===== src/rtl/lcd_show_string.sv =====
// String sequencer for lcd_show_char: buffers up to BUF_DEPTH ASCII codes and issues one
// draw request per character, advancing the cursor, wrapping lines and truncating at the bottom.
module lcd_show_string #(
    parameter int  LCD_W     = 240,
    parameter int  LCD_H     = 320,
    parameter int  BUF_DEPTH = 32,
    localparam int AW        = $clog2(BUF_DEPTH)
) (
    input  logic          sys_clk,
    input  logic          sys_rst_n,
    input  logic          buf_wr_en,
    input  logic [AW-1:0] buf_wr_addr,
    input  logic [6:0]    buf_wr_data,
    input  logic          show_str_flag,
    input  logic [AW:0]   str_len,
    input  logic [8:0]    str_x,
    input  logic [8:0]    str_y,
    input  logic          en_size,
    input  logic          show_char_done,
    output logic          show_char_flag,
    output logic [6:0]    ascii_num,
    output logic [8:0]    char_x,
    output logic [8:0]    char_y,
    output logic          char_size,
    output logic          busy,
    output logic          show_str_done
);

    typedef enum logic [2:0] {
        S_IDLE,
        S_LOAD,
        S_FIRE,
        S_WAIT,
        S_NEXT,
        S_DONE
    } state_e;

    localparam logic [9:0] LCD_W_C = 10'(LCD_W);
    localparam logic [9:0] LCD_H_C = 10'(LCD_H);
    localparam logic [AW:0] IDX_ONE = (AW + 1)'(1);

    state_e        state_q;
    logic [AW:0]   idx_q;
    logic [AW:0]   len_q;
    logic [8:0]    str_x_q;
    logic [9:0]    cur_x_q;
    logic [9:0]    cur_y_q;
    logic          size_q;
    logic          nl_q;
    logic          trunc_q;
    logic          flag_q;
    logic [6:0]    ascii_q;
    logic [8:0]    char_x_q;
    logic [8:0]    char_y_q;
    logic          busy_q;
    logic          done_q;

    logic [6:0]    buf_mem [BUF_DEPTH];

    // NOTE: the character buffer has no reset; its contents are don't-care until written,
    // and leaving it unreset lets it map onto plain RAM.
    always_ff @(posedge sys_clk) begin
        if (buf_wr_en && !busy_q) begin
            buf_mem[buf_wr_addr] <= buf_wr_data;
        end
    end

    logic [6:0]    code_d;
    logic          is_nl_d;
    logic [6:0]    font_idx_d;
    logic [9:0]    glyph_w_d;
    logic [9:0]    glyph_h_d;
    logic          wrap_d;
    logic [9:0]    draw_x_d;
    logic [9:0]    draw_y_d;
    logic          trunc_d;
    logic [AW:0]   idx_d;

    // Decode of the current buffer entry and placement of the glyph, consumed in LOAD.
    always_comb begin
        // NOTE: every combinational output gets a default first so no path leaves it unassigned
        // (which would infer a latch).
        code_d     = buf_mem[idx_q[AW-1:0]];
        is_nl_d    = 1'b0;
        font_idx_d = 7'd0;
        glyph_w_d  = size_q ? 10'd8  : 10'd6;
        glyph_h_d  = size_q ? 10'd16 : 10'd12;
        if (code_d == 7'h0A) begin
            is_nl_d = 1'b1;
        end else if (code_d >= 7'h20 && code_d != 7'h7F) begin
            font_idx_d = code_d - 7'h20;
        end
        wrap_d   = (cur_x_q + glyph_w_d) > LCD_W_C;
        draw_x_d = wrap_d ? {1'b0, str_x_q} : cur_x_q;
        draw_y_d = wrap_d ? (cur_y_q + glyph_h_d) : cur_y_q;
        trunc_d  = (draw_y_d + glyph_h_d) > LCD_H_C;
        idx_d    = idx_q + IDX_ONE;
    end

    // NOTE: all state and registered outputs use non-blocking assignments so every register
    // samples pre-edge values regardless of statement order.
    always_ff @(posedge sys_clk or negedge sys_rst_n) begin
        if (!sys_rst_n) begin
            state_q  <= S_IDLE;
            idx_q    <= '0;
            len_q    <= '0;
            str_x_q  <= '0;
            cur_x_q  <= '0;
            cur_y_q  <= '0;
            size_q   <= 1'b0;
            nl_q     <= 1'b0;
            trunc_q  <= 1'b0;
            flag_q   <= 1'b0;
            ascii_q  <= '0;
            char_x_q <= '0;
            char_y_q <= '0;
            busy_q   <= 1'b0;
            done_q   <= 1'b0;
        end else begin
            case (state_q)
                S_IDLE: begin
                    done_q <= 1'b0;
                    // busy_q is still high for the one IDLE cycle after DONE, which also
                    // blocks a back-to-back start and buffer writes in that cycle.
                    if (show_str_flag && !busy_q) begin
                        busy_q  <= 1'b1;
                        len_q   <= str_len;
                        str_x_q <= str_x;
                        cur_x_q <= {1'b0, str_x};
                        cur_y_q <= {1'b0, str_y};
                        size_q  <= en_size;
                        idx_q   <= '0;
                        state_q <= (str_len == '0) ? S_DONE : S_LOAD;
                    end else begin
                        busy_q <= 1'b0;
                    end
                end
                S_LOAD: begin
                    nl_q    <= is_nl_d;
                    trunc_q <= 1'b0;
                    if (!is_nl_d) begin
                        cur_x_q <= draw_x_d;
                        cur_y_q <= draw_y_d;
                        trunc_q <= trunc_d;
                        if (!trunc_d) begin
                            flag_q   <= 1'b1;
                            ascii_q  <= font_idx_d;
                            char_x_q <= draw_x_d[8:0];
                            char_y_q <= draw_y_d[8:0];
                        end
                    end
                    state_q <= S_FIRE;
                end
                S_FIRE: begin
                    flag_q <= 1'b0;
                    if (nl_q) begin
                        state_q <= S_NEXT;
                    end else if (trunc_q) begin
                        state_q <= S_DONE;
                    end else begin
                        state_q <= S_WAIT;
                    end
                end
                S_WAIT: begin
                    if (show_char_done) begin
                        state_q <= S_NEXT;
                    end
                end
                S_NEXT: begin
                    if (nl_q) begin
                        cur_x_q <= {1'b0, str_x_q};
                        cur_y_q <= cur_y_q + glyph_h_d;
                    end else begin
                        cur_x_q <= cur_x_q + glyph_w_d;
                    end
                    idx_q   <= idx_d;
                    state_q <= (idx_d == len_q) ? S_DONE : S_LOAD;
                end
                S_DONE: begin
                    done_q  <= 1'b1;
                    state_q <= S_IDLE;
                end
                default: begin
                    state_q <= S_IDLE;
                end
            endcase
        end
    end

    assign show_char_flag = flag_q;
    assign ascii_num      = ascii_q;
    assign char_x         = char_x_q;
    assign char_y         = char_y_q;
    assign char_size      = size_q;
    assign busy           = busy_q;
    assign show_str_done  = done_q;

endmodule

===== config.mk =====
export PLATFORM = ihp-sg13g2
export DESIGN_NAME = lcd_show_string
export DESIGN_NICKNAME = d
export VERILOG_FILES = /design/src/rtl/lcd_show_string.sv
export SDC_FILE = /design/constraint.sdc
export NUM_CORES = 1
export LEC_CHECK = 0
export ABC_AREA = 1
export BUFFER_PORTS_ARGS = -buffer_cell sg13g2_buf_2
export CAP_MARGIN = 20
export CORE_ASPECT_RATIO = 1.2
export CORE_UTILIZATION = 45
export CTS_BUF_LIST = sg13g2_buf_8
export CTS_CLUSTER_DIAMETER = 50
export CTS_CLUSTER_SIZE = 8
export DETAILED_ROUTE_END_ITERATION = 10
export PLACE_DENSITY = 0.7
export SKIP_CTS_REPAIR_TIMING = 1
export SLEW_MARGIN = 10
export SYNTH_ARGS = -nofsm -noshare
export SYNTH_HDL_FRONTEND = slang
export SYNTH_SLANG_ARGS = --single-unit

===== constraint.sdc =====
create_clock -name sys_clk -period 5.7 [get_ports sys_clk]
set_input_delay 0.57 -clock sys_clk [delete_from_list [all_inputs] [get_ports sys_clk]]
set_output_delay 0.57 -clock sys_clk [all_outputs]
set_load 0.1 [all_outputs]

==> flow_summary.ini, run 1 <==
[outcome]
status = completed

[sta]
fmax_mhz = 309
drv_fanout = 0
post-route-period-util_pct = 56.7
slew_headroom_pct = 40.6
slew_violations = 0
setup_viol = 0
skew_ps = 17.2
worstMarginPinSlew_ps = 1490
hold_violations = 0
setup_tns_ps = 0
rsz0062_at_grt = no
fin_crit_ps = 3230

[die]
io_pins = 71
die_w_um = 260
core_area_um2 = 60300
die_h_um = 305
num_tap_cells = 0
start_util_pct = 45.4
row_count = 71
die_area_um2 = 79300

[cts]
htreeDepth = 3
clkLatencyLatePin_ps = 310
cts_tree = built
cts.root.buffer_cell = buf_8
cts.path.max_buffers = 3
cts_num_sinks = 299
path_clk_slew_ps = 30
numCtsBuffers = 52

[synth]
synth_top_area_cell = dfrbpq_1
yosysSeqAreaShare_pct = 53.6
syn_inst = 1776
synth_seq_cells = 299
synth_area_leaders = dfrbpq_1 (54%), nand2_1 (11%), o21ai_1 (8.9%), nand3_1 (5.8%), nand2b_1 (3.7%)
synth_cell_types = 33
syn_avg_cell_area_um2 = 15.4
synth_top_area_share_pct = 53.6
yosysWarnings = 1
synthesis.area_um2 = 27400

[pwr]
p_per_area_nw_per_um2 = 252
power_leakage_nw = 1960
vdd_drop_max_mv = 6.10

[place]
portBuffers = 70
place.gp.congestion = 0.506
placed_area_um2 = 29600
hpwl_um = 43200

[critical_path]
startpoint_type = register
path_class = reg2reg
arrival_ps = 3420
worstPathMaxFanout = 8
rr_endpoint = ascii_num[6]
setup.reg_to_reg.worst_slack_ps = 2470
r2r-start = idx_q[0]
required_ps = 5890
crit_path_end_kind = register
rr_worst_depth = 19

[drt]
postRouteAntennaNets = 0
wire_per_inst_um = 25.7
route.detailed.drc = 0
vias = 13100
avgViaCountPerCell = 6.03
drt_iter0_markers = 928
first_pass_iters = 5
routed_wl_um = 56000

[cells_and_area]
final_nets = 2199
design_area_um2 = 31100
areaGrowthSynthToFinish_pct = 13.7
n_antenna_cell = 0
drive_above_1_share_pct = 8.81
finish.utilization_pct = 51.6

[hold_path]
min_path_type = reg2reg
whs_endpoint = char_x[3]
holdCritStartpoint = char_x[3]
whs_path_depth = 2

[global_route]
grt_usage_pct = 9.22
grt-ovfl-total = 0
antenna_found_initial = 0
grt_first_pass_wirelength_um = 86900
grt_max_degree = 9
grt_pass1_vias = 12800

[job]
maxCapViolations = 0
## routing by layer
layer   track usage (%)  vias up  wire length [µm]
Metal1                -     6709                 -
Metal2             24.1     6009             29600
Metal3             13.3      421             22800
Metal4            0.790        4              3570
Metal5                0        -                13
## power breakdown
| part | total [mW] | internal [mW] | switching [mW] |
|---|---|---|---|
| combinational | 2.49 | 0.809 | 1.68 |
| clock | 1.35 | 0.767 | 0.578 |
| sequential | 3.99 | 3.73 | 0.256 |
## layout by cell type (no fill, tap or decap), drive strengths merged, types with 3 or more instances in the layout
cell    synthesis  routed
nand2b        111     111
nand3         175     175
nand4          32      32
xor2            7       7
xnor2          11      11
nand2         462     462
mux2            6       6
nor4            6       6
and3            3       3
buf           135     297
tiehi           1     224
a21oi          67      67
dfrbpq        299     299
o21ai         268     268
a21o            3       3
nor2           52      52
a22oi          29      29
inv            79      97
nor2b           7       7
nor3           20      20
## sequential cells by signal, summed over array words and instances, names as in the netlist, 3 cells and up
| signal | cells |
|---|---|
| idx_q | 6 |
| len_q | 6 |
| cur_y_q | 10 |
| ascii_num | 7 |
| str_x_q | 9 |
| state_q | 3 |
| buf_mem | 224 |
| char_x | 9 |
| char_y | 9 |
| cur_x_q | 10 |
## cells in the mapped netlist (all sizes together)
master,count
a21o,3
a21oi,67
a221oi,1
a22oi,29
and2,1
and3,3
buf,135
dfrbpq,299
inv,79
mux2,6
nand2,462
nand2b,111
nand3,175
nand3b,1
nand4,32
nor2,52
nor2b,7
nor3,20
nor4,6
o21ai,268
tiehi,1
xnor2,11
xor2,7
## how the worst max path moves through the flow
stage / start / endpoint / slack, ps / cells after the start
floorplan: char_size / char_x[0] / 3350 / 20
global placement: idx_q[0] / char_y[8] / 2620 / 19
detailed placement: idx_q[0] / char_y[8] / 2500 / 19
CTS: idx_q[0] / char_y[8] / 2490 / 19
global route: idx_q[0] / char_y[8] / 2160 / 19
finish: idx_q[0] / ascii_num[6] / 2470 / 19
## area by class of cell
type / instances / area [µm²]
clock inverter: 18 / 143
fill: 3492 / 29200
inverter: 79 / 443
timing repair buffer: 239 / 1860
sequential: 299 / 14600
multi-input combinational: 1262 / 11000
tie: 224 / 1630
clock buffer: 58 / 1370
## stage by stage
| step | hold WS (ps) | worst slack [ps] | cells | power [mW] |
|---|---|---|---|---|
| 4_1_cts | 288 | 2490 | 2179 | 7.83 |
| 2_1_floorplan | 266 | 3350 | 1999 | 5.88 |
| 3_3_place_gp | 274 | 2620 | 2103 | 6.42 |
| 5_1_grt | 301 | 2160 | 2179 | 8.24 |
| 3_5_place_dp | 279 | 2500 | 2103 | 6.49 |
| 6_report | 285 | 2470 | 2179 | 7.83 |
## logic make-up after synthesis
group                  Yosys count  share of synthesized area [%]
AND/OR/NAND/NOR                870                           26.4
AO/OA/AOI/OAI                  368                           12.5
flip-flops                     299                           53.6
buffers and inverters          214                           6.17
XOR/XNOR                        18                          0.955
multiplexers                     6                          0.398
other                            1                         0.0265
## worst max-delay path, stage by stage (launching register included)
cell and delay (ps):
dfrbpq_1 250, buf_1 200, buf_1 220, buf_1 220, buf_1 210, nand2b_1 90
nand3_1 60, nand3_1 110, nand3_1 80, nand3_1 130, nand2_1 90, nor2b_1 240
nand3_1 120, nor3_1 170, nor2_1 160, nand3_1 170, buf_1 220, buf_1 240
nand2_1 90, nand2_1 40
No activity file was read; power rests on OpenSTA's default activity.
==> run 2: changes to the inputs <==
==> constraint.sdc (replaced) <==
create_clock -name sys_clk -period 3.3 [get_ports sys_clk]
set_input_delay 0.33 -clock sys_clk [delete_from_list [all_inputs] [get_ports sys_clk]]
set_output_delay 0.33 -clock sys_clk [all_outputs]
set_load 0.1 [all_outputs]
==> flow_summary.ini, run 2 (synthesized netlist as in run 1, its figures left out) <==
[global_route]
use_metal2_pct = 24.9
busiest_layer = Metal2
grt_use_metal3_pct = 13.2
grt-ovfl-total = 0
use_metal4_pct = 0.201
grt_first_pass_wirelength_um = 87400
grt_max_degree = 9
grt_usage_pct = 9.24
grt_pass1_vias = 12900
antenna_found_initial = 0

[cells_and_area]
top_regs = buf_mem: 224 flops, cur_x_q: 10 flops, cur_y_q: 10 flops
finish.utilization_pct = 51.8
largest_register_ffs = 224
drive_above_1_share_pct = 8.78
layout_common_cells = nand2_1 (419), dfrbpq_1 (299), o21ai_1 (268)
final_cells = 2198
n_antenna_cell = 0
final_nets = 2219
areaGrowthSynthToFinish_pct = 14.2
final_common_cell = nand2_1
regMostFlops = buf_mem

[cts]
clkLatencyLatePin_ps = 300
cts_tree = built
htreeDepth = 3
numCtsBuffers = 51
cts.path.max_buffers = 3
path_clk_slew_ps = 30
cts.root.buffer_cell = buf_8
cts_num_sinks = 299

[die]
io_pins = 71
die_h_um = 305
die_area_um2 = 79300
core_area_um2 = 60300
start_util_pct = 45.4
row_count = 71
die_w_um = 260
num_tap_cells = 0

[sta]
setup_tns_ps = 0
hold_violations = 0
slew_violations = 0
fin_crit_ps = 2900
setup_viol = 0
slew_headroom_pct = 79.6
rsz0062_at_grt = no
drv_fanout = 0
fmax_mhz = 345
worstMarginPinSlew_ps = 511
post-route-period-util_pct = 87.9
skew_ps = 9.20

[drt]
wl_metal4_um = 2780
metal2Wirelength_um = 30600
routed_wl_um = 56300
wire_per_inst_um = 25.6
first_pass_iters = 5
wl_metal3_um = 22900
drt_iter0_markers = 826
route.detailed.drc = 0
avgViaCountPerCell = 5.98
postRouteAntennaNets = 0
vias = 13200

[place]
place.gp.congestion = 0.509
portBuffers = 70
post-place-cells = 2124
hpwl_um = 43800

[critical_path]
crit_path_end_kind = register
crit_chain = inv_4, nor2_1, buf_1, buf_1, buf_1, a21oi_1, nand3_1, nand3_1, nand3_1, nor2b_1, nor3_1, nor2_1, nand3_1, buf_1, nand2_1, nand2_1
path_class = reg2reg
crit_slowest_cell = nand3_1
arrival_ps = 3080
critical_path_buf_inv_count = 5
setup.reg_to_reg.worst_slack_ps = 400
required_ps = 3480
path_delay_family = simple AND/OR/NAND/NOR gates
worstPathMaxFanout = 8
cp_slowest_stage_delay_ps = 390
startpoint_type = register

[pwr]
power_leakage_nw = 1950
p_per_area_nw_per_um2 = 431
finalPower_mw = 13.5
vdd_drop_max_mv = 25.9

[hold_path]
min_path_type = in2reg

[outcome]
status = completed

[job]
maxCapViolations = 0
[run 2: cell count changes in the layout (fill, tap and decap cells not counted)]
cell,change
buf_1,+20
buf_2,+1
inv_1,-2
inv_2,+2
inv_4,-1
inv_8,-1
[run 2: per-stage QoR]
stage | setup slack (ps) | hold WS (ps) | instance area [µm²]
after global routing | 42.8 | 168 | 31200
after global placement | 491 | 275 | 29700
after detailed placement | 429 | 279 | 29700
after CTS | 388 | 175 | 31200
after floorplan | 949 | 266 | 29000
final | 398 | 205 | 31200
[run 2: worst paths after layout]
check / startpoint / end / cells past startpoint
min reg2reg: buf_mem[1][2] / buf_mem[1][2] / 2
min: str_y[1] / cur_y_q[1] / 3
min in group asynchronous: sys_rst_n / cur_y_q[1] / 1
max: idx_q[1] / char_x[4] / 16
max in group asynchronous: sys_rst_n / ascii_num[3] / 4
max reg2reg: idx_q[1] / char_x[4] / 16
[run 2: final cells by class]
class                      count  area (µm²)
clock buffer                  58        1370
clock inverter                16         118
fill                        3492       29100
inverter                      79         443
multi-input combinational   1262       11000
sequential                   299       14600
tie                          224        1630
timing repair buffer         260        2020
[run 2: layer usage]
| layer | part of all wire, % | vias to the layer above |
|---|---|---|
| Metal2 | 54 | 6028 |
| Metal5 | 0.021 | - |
| Metal1 | - | 6751 |
| Metal3 | 41 | 370 |
| Metal4 | 4.9 | 3 |
[run 2: tightest hold or removal path, stage by stage]
cell and delay (ps):
buf_2 60, nand3_1 40, o21ai_1 40
[run 2: where the power goes]
group / internal (mW) / total, mW / switching (mW)
Sequential: 6.45 / 6.90 / 0.451
Combinational: 1.40 / 4.26 / 2.86
Clock: 1.32 / 2.30 / 0.979
==> run 3: changes to the inputs <==
--- a/config.mk
+++ b/config.mk
@@ -6,7 +6,6 @@
 export NUM_CORES = 1
 export LEC_CHECK = 0
 export ABC_AREA = 1
-export BUFFER_PORTS_ARGS = -buffer_cell sg13g2_buf_2
 export CAP_MARGIN = 20
 export CORE_ASPECT_RATIO = 1.2
 export CORE_UTILIZATION = 45
@@ -14,7 +13,8 @@
 export CTS_CLUSTER_DIAMETER = 50
 export CTS_CLUSTER_SIZE = 8
 export DETAILED_ROUTE_END_ITERATION = 10
-export PLACE_DENSITY = 0.7
+export DONT_BUFFER_PORTS = 1
+export PLACE_DENSITY = 0.69
 export SKIP_CTS_REPAIR_TIMING = 1
 export SLEW_MARGIN = 10
 export SYNTH_ARGS = -nofsm -noshare
==> flow_summary.ini, run 3 (synthesized netlist as in run 1, its figures left out) <==
[die]
row_count = 71
die_area_um2 = 79300
start_util_pct = 45.4
die_w_um = 260
core_area_um2 = 60300
die_h_um = 305
io_pins = 71
num_tap_cells = 0

[critical_path]
rr_worst_depth = 18
required_ps = 3470
cp-startpoint = idx_q[1]
cp_slowest_stage_delay_ps = 370
r2r-start = idx_q[1]
crit_path_end_kind = register
startpoint_type = register
path_class = reg2reg
crit_chain = inv_4, nor2_1, buf_1, buf_1, a221oi_1, o21ai_1, nand3_1, nand2_1, nand2_1, nand2_1, inv_1, nand3_1, nor3_1, nor2_1, nand3_1, buf_1, nand2_2, nand2_2
critical_path_buf_inv_count = 5
crit_slowest_cell = nand3_1
path_delay_family = simple AND/OR/NAND/NOR gates
worstPathMaxFanout = 8
crit_cells = 18
arrival_ps = 3060

[cts]
cts.root.buffer_cell = buf_8
path_clk_slew_ps = 30
clkLatencyLatePin_ps = 310
cts.path.max_buffers = 3
numCtsBuffers = 54
cts_num_sinks = 299
htreeDepth = 3
cts_tree = built

[pwr]
p_clk_share_pct = 18.0
finalPower_mw = 13.5
p_per_area_nw_per_um2 = 442
power_leakage_nw = 1990
pwr-share-comb_pct = 27.4
vdd_drop_max_mv = 13.8
cellInternalPower_mw = 9.17
p_switching_mw = 4.32
seqPwrFrac_pct = 54.6
sw_frac_of_total_pct = 32.0

[global_route]
grt_usage_pct = 9.16
antenna_found_initial = 0
grt-ovfl-total = 0
grt_max_degree = 76
grt_first_pass_wirelength_um = 85900
grt_pass1_vias = 12500

[sta]
hold_violations = 0
setup_tns_ps = 0
rsz0062_at_grt = no
fin_crit_ps = 2890
slew_headroom_pct = 77.6
skew_ps = 19.0
setup_viol = 0
holdWs_ps = 139
fmax_mhz = 346
post-route-period-util_pct = 87.5
worstMarginPinSlew_ps = 561
drv_fanout = 0
slew_violations = 0

[outcome]
status = completed

[cells_and_area]
largest_register_ffs = 224
top_regs = buf_mem: 224 flops, cur_x_q: 10 flops, cur_y_q: 10 flops
final_common_cell = nand2_1
n_antenna_cell = 0
design_area_um2 = 30500
finish.utilization_pct = 50.7
regMostFlops = buf_mem
drive_above_1_share_pct = 6.21
fillers = 3491
areaGrowthSynthToFinish_pct = 11.7
layout_common_cells = nand2_1 (419), dfrbpq_1 (299), o21ai_1 (268)
final_nets = 2126

[place]
hpwl_um = 42600
place.gp.congestion = 0.509
portBuffers = 0
placed_area_um2 = 28900

[drt]
drt_iter0_markers = 828
route.detailed.drc = 0
vias = 12800
postRouteAntennaNets = 0
routed_wl_um = 55600
first_pass_iters = 4
wire_per_inst_um = 26.4
avgViaCountPerCell = 6.07

[hold_path]
min_path_type = in2async

[job]
maxCapViolations = 0
==> run 3: metrics by stage <==
| stage | setup slack (ps) | instances |
|---|---|---|
| after floorplan | 949 | 1999 |
| after global placement | 466 | 2028 |
| after detailed placement | 424 | 2028 |
| after CTS | 407 | 2111 |
| after global routing | 24.5 | 2111 |
| final | 413 | 2111 |
==> run 3: cell type report <==
class,instances,area (µm²),share of cell area [%]
flip-flops and latches,299,14600,48.0
multi-input cells,1262,11000,36.0
tie cells,224,1630,5.32
clock buffers,61,1440,4.71
repair buffers,164,1210,3.95
inverters,79,443,1.45
clock inverters,22,176,0.576
==> run 3: path summary, 6_finish.rpt <==
kind	end	slack, ps
max in group asynchronous	state_q[1]	3120
setup / recovery	char_x[1]	410
hold reg to reg	buf_mem[12][5]	290
setup reg to reg	char_x[1]	410
min in group sys_clk	str_x_q[2]	140
hold / removal	str_x_q[2]	140
==> run 3: power by group through the flow <==
| stage | Combinational (mW) | Sequential [mW] | Clock [mW] |
|---|---|---|---|
| after floorplan | 2.93 | 7.23 | 0 |
| after global placement | 3.55 | 7.40 | 0 |
| after CTS | 3.66 | 7.38 | 2.44 |
| after global routing | 4.13 | 7.46 | 2.59 |
| final | 3.69 | 7.37 | 2.43 |
| after detailed placement | 3.64 | 7.42 | 0 |
==> run 3: metal layers <==
metal	up-vias	track usage (%)	wire length (µm)
Metal3	337	13.6	23400
Metal2	5888	23.7	29500
Metal4	4	0.534	2670
Metal5	-	0	21
Metal1	6579	-	-
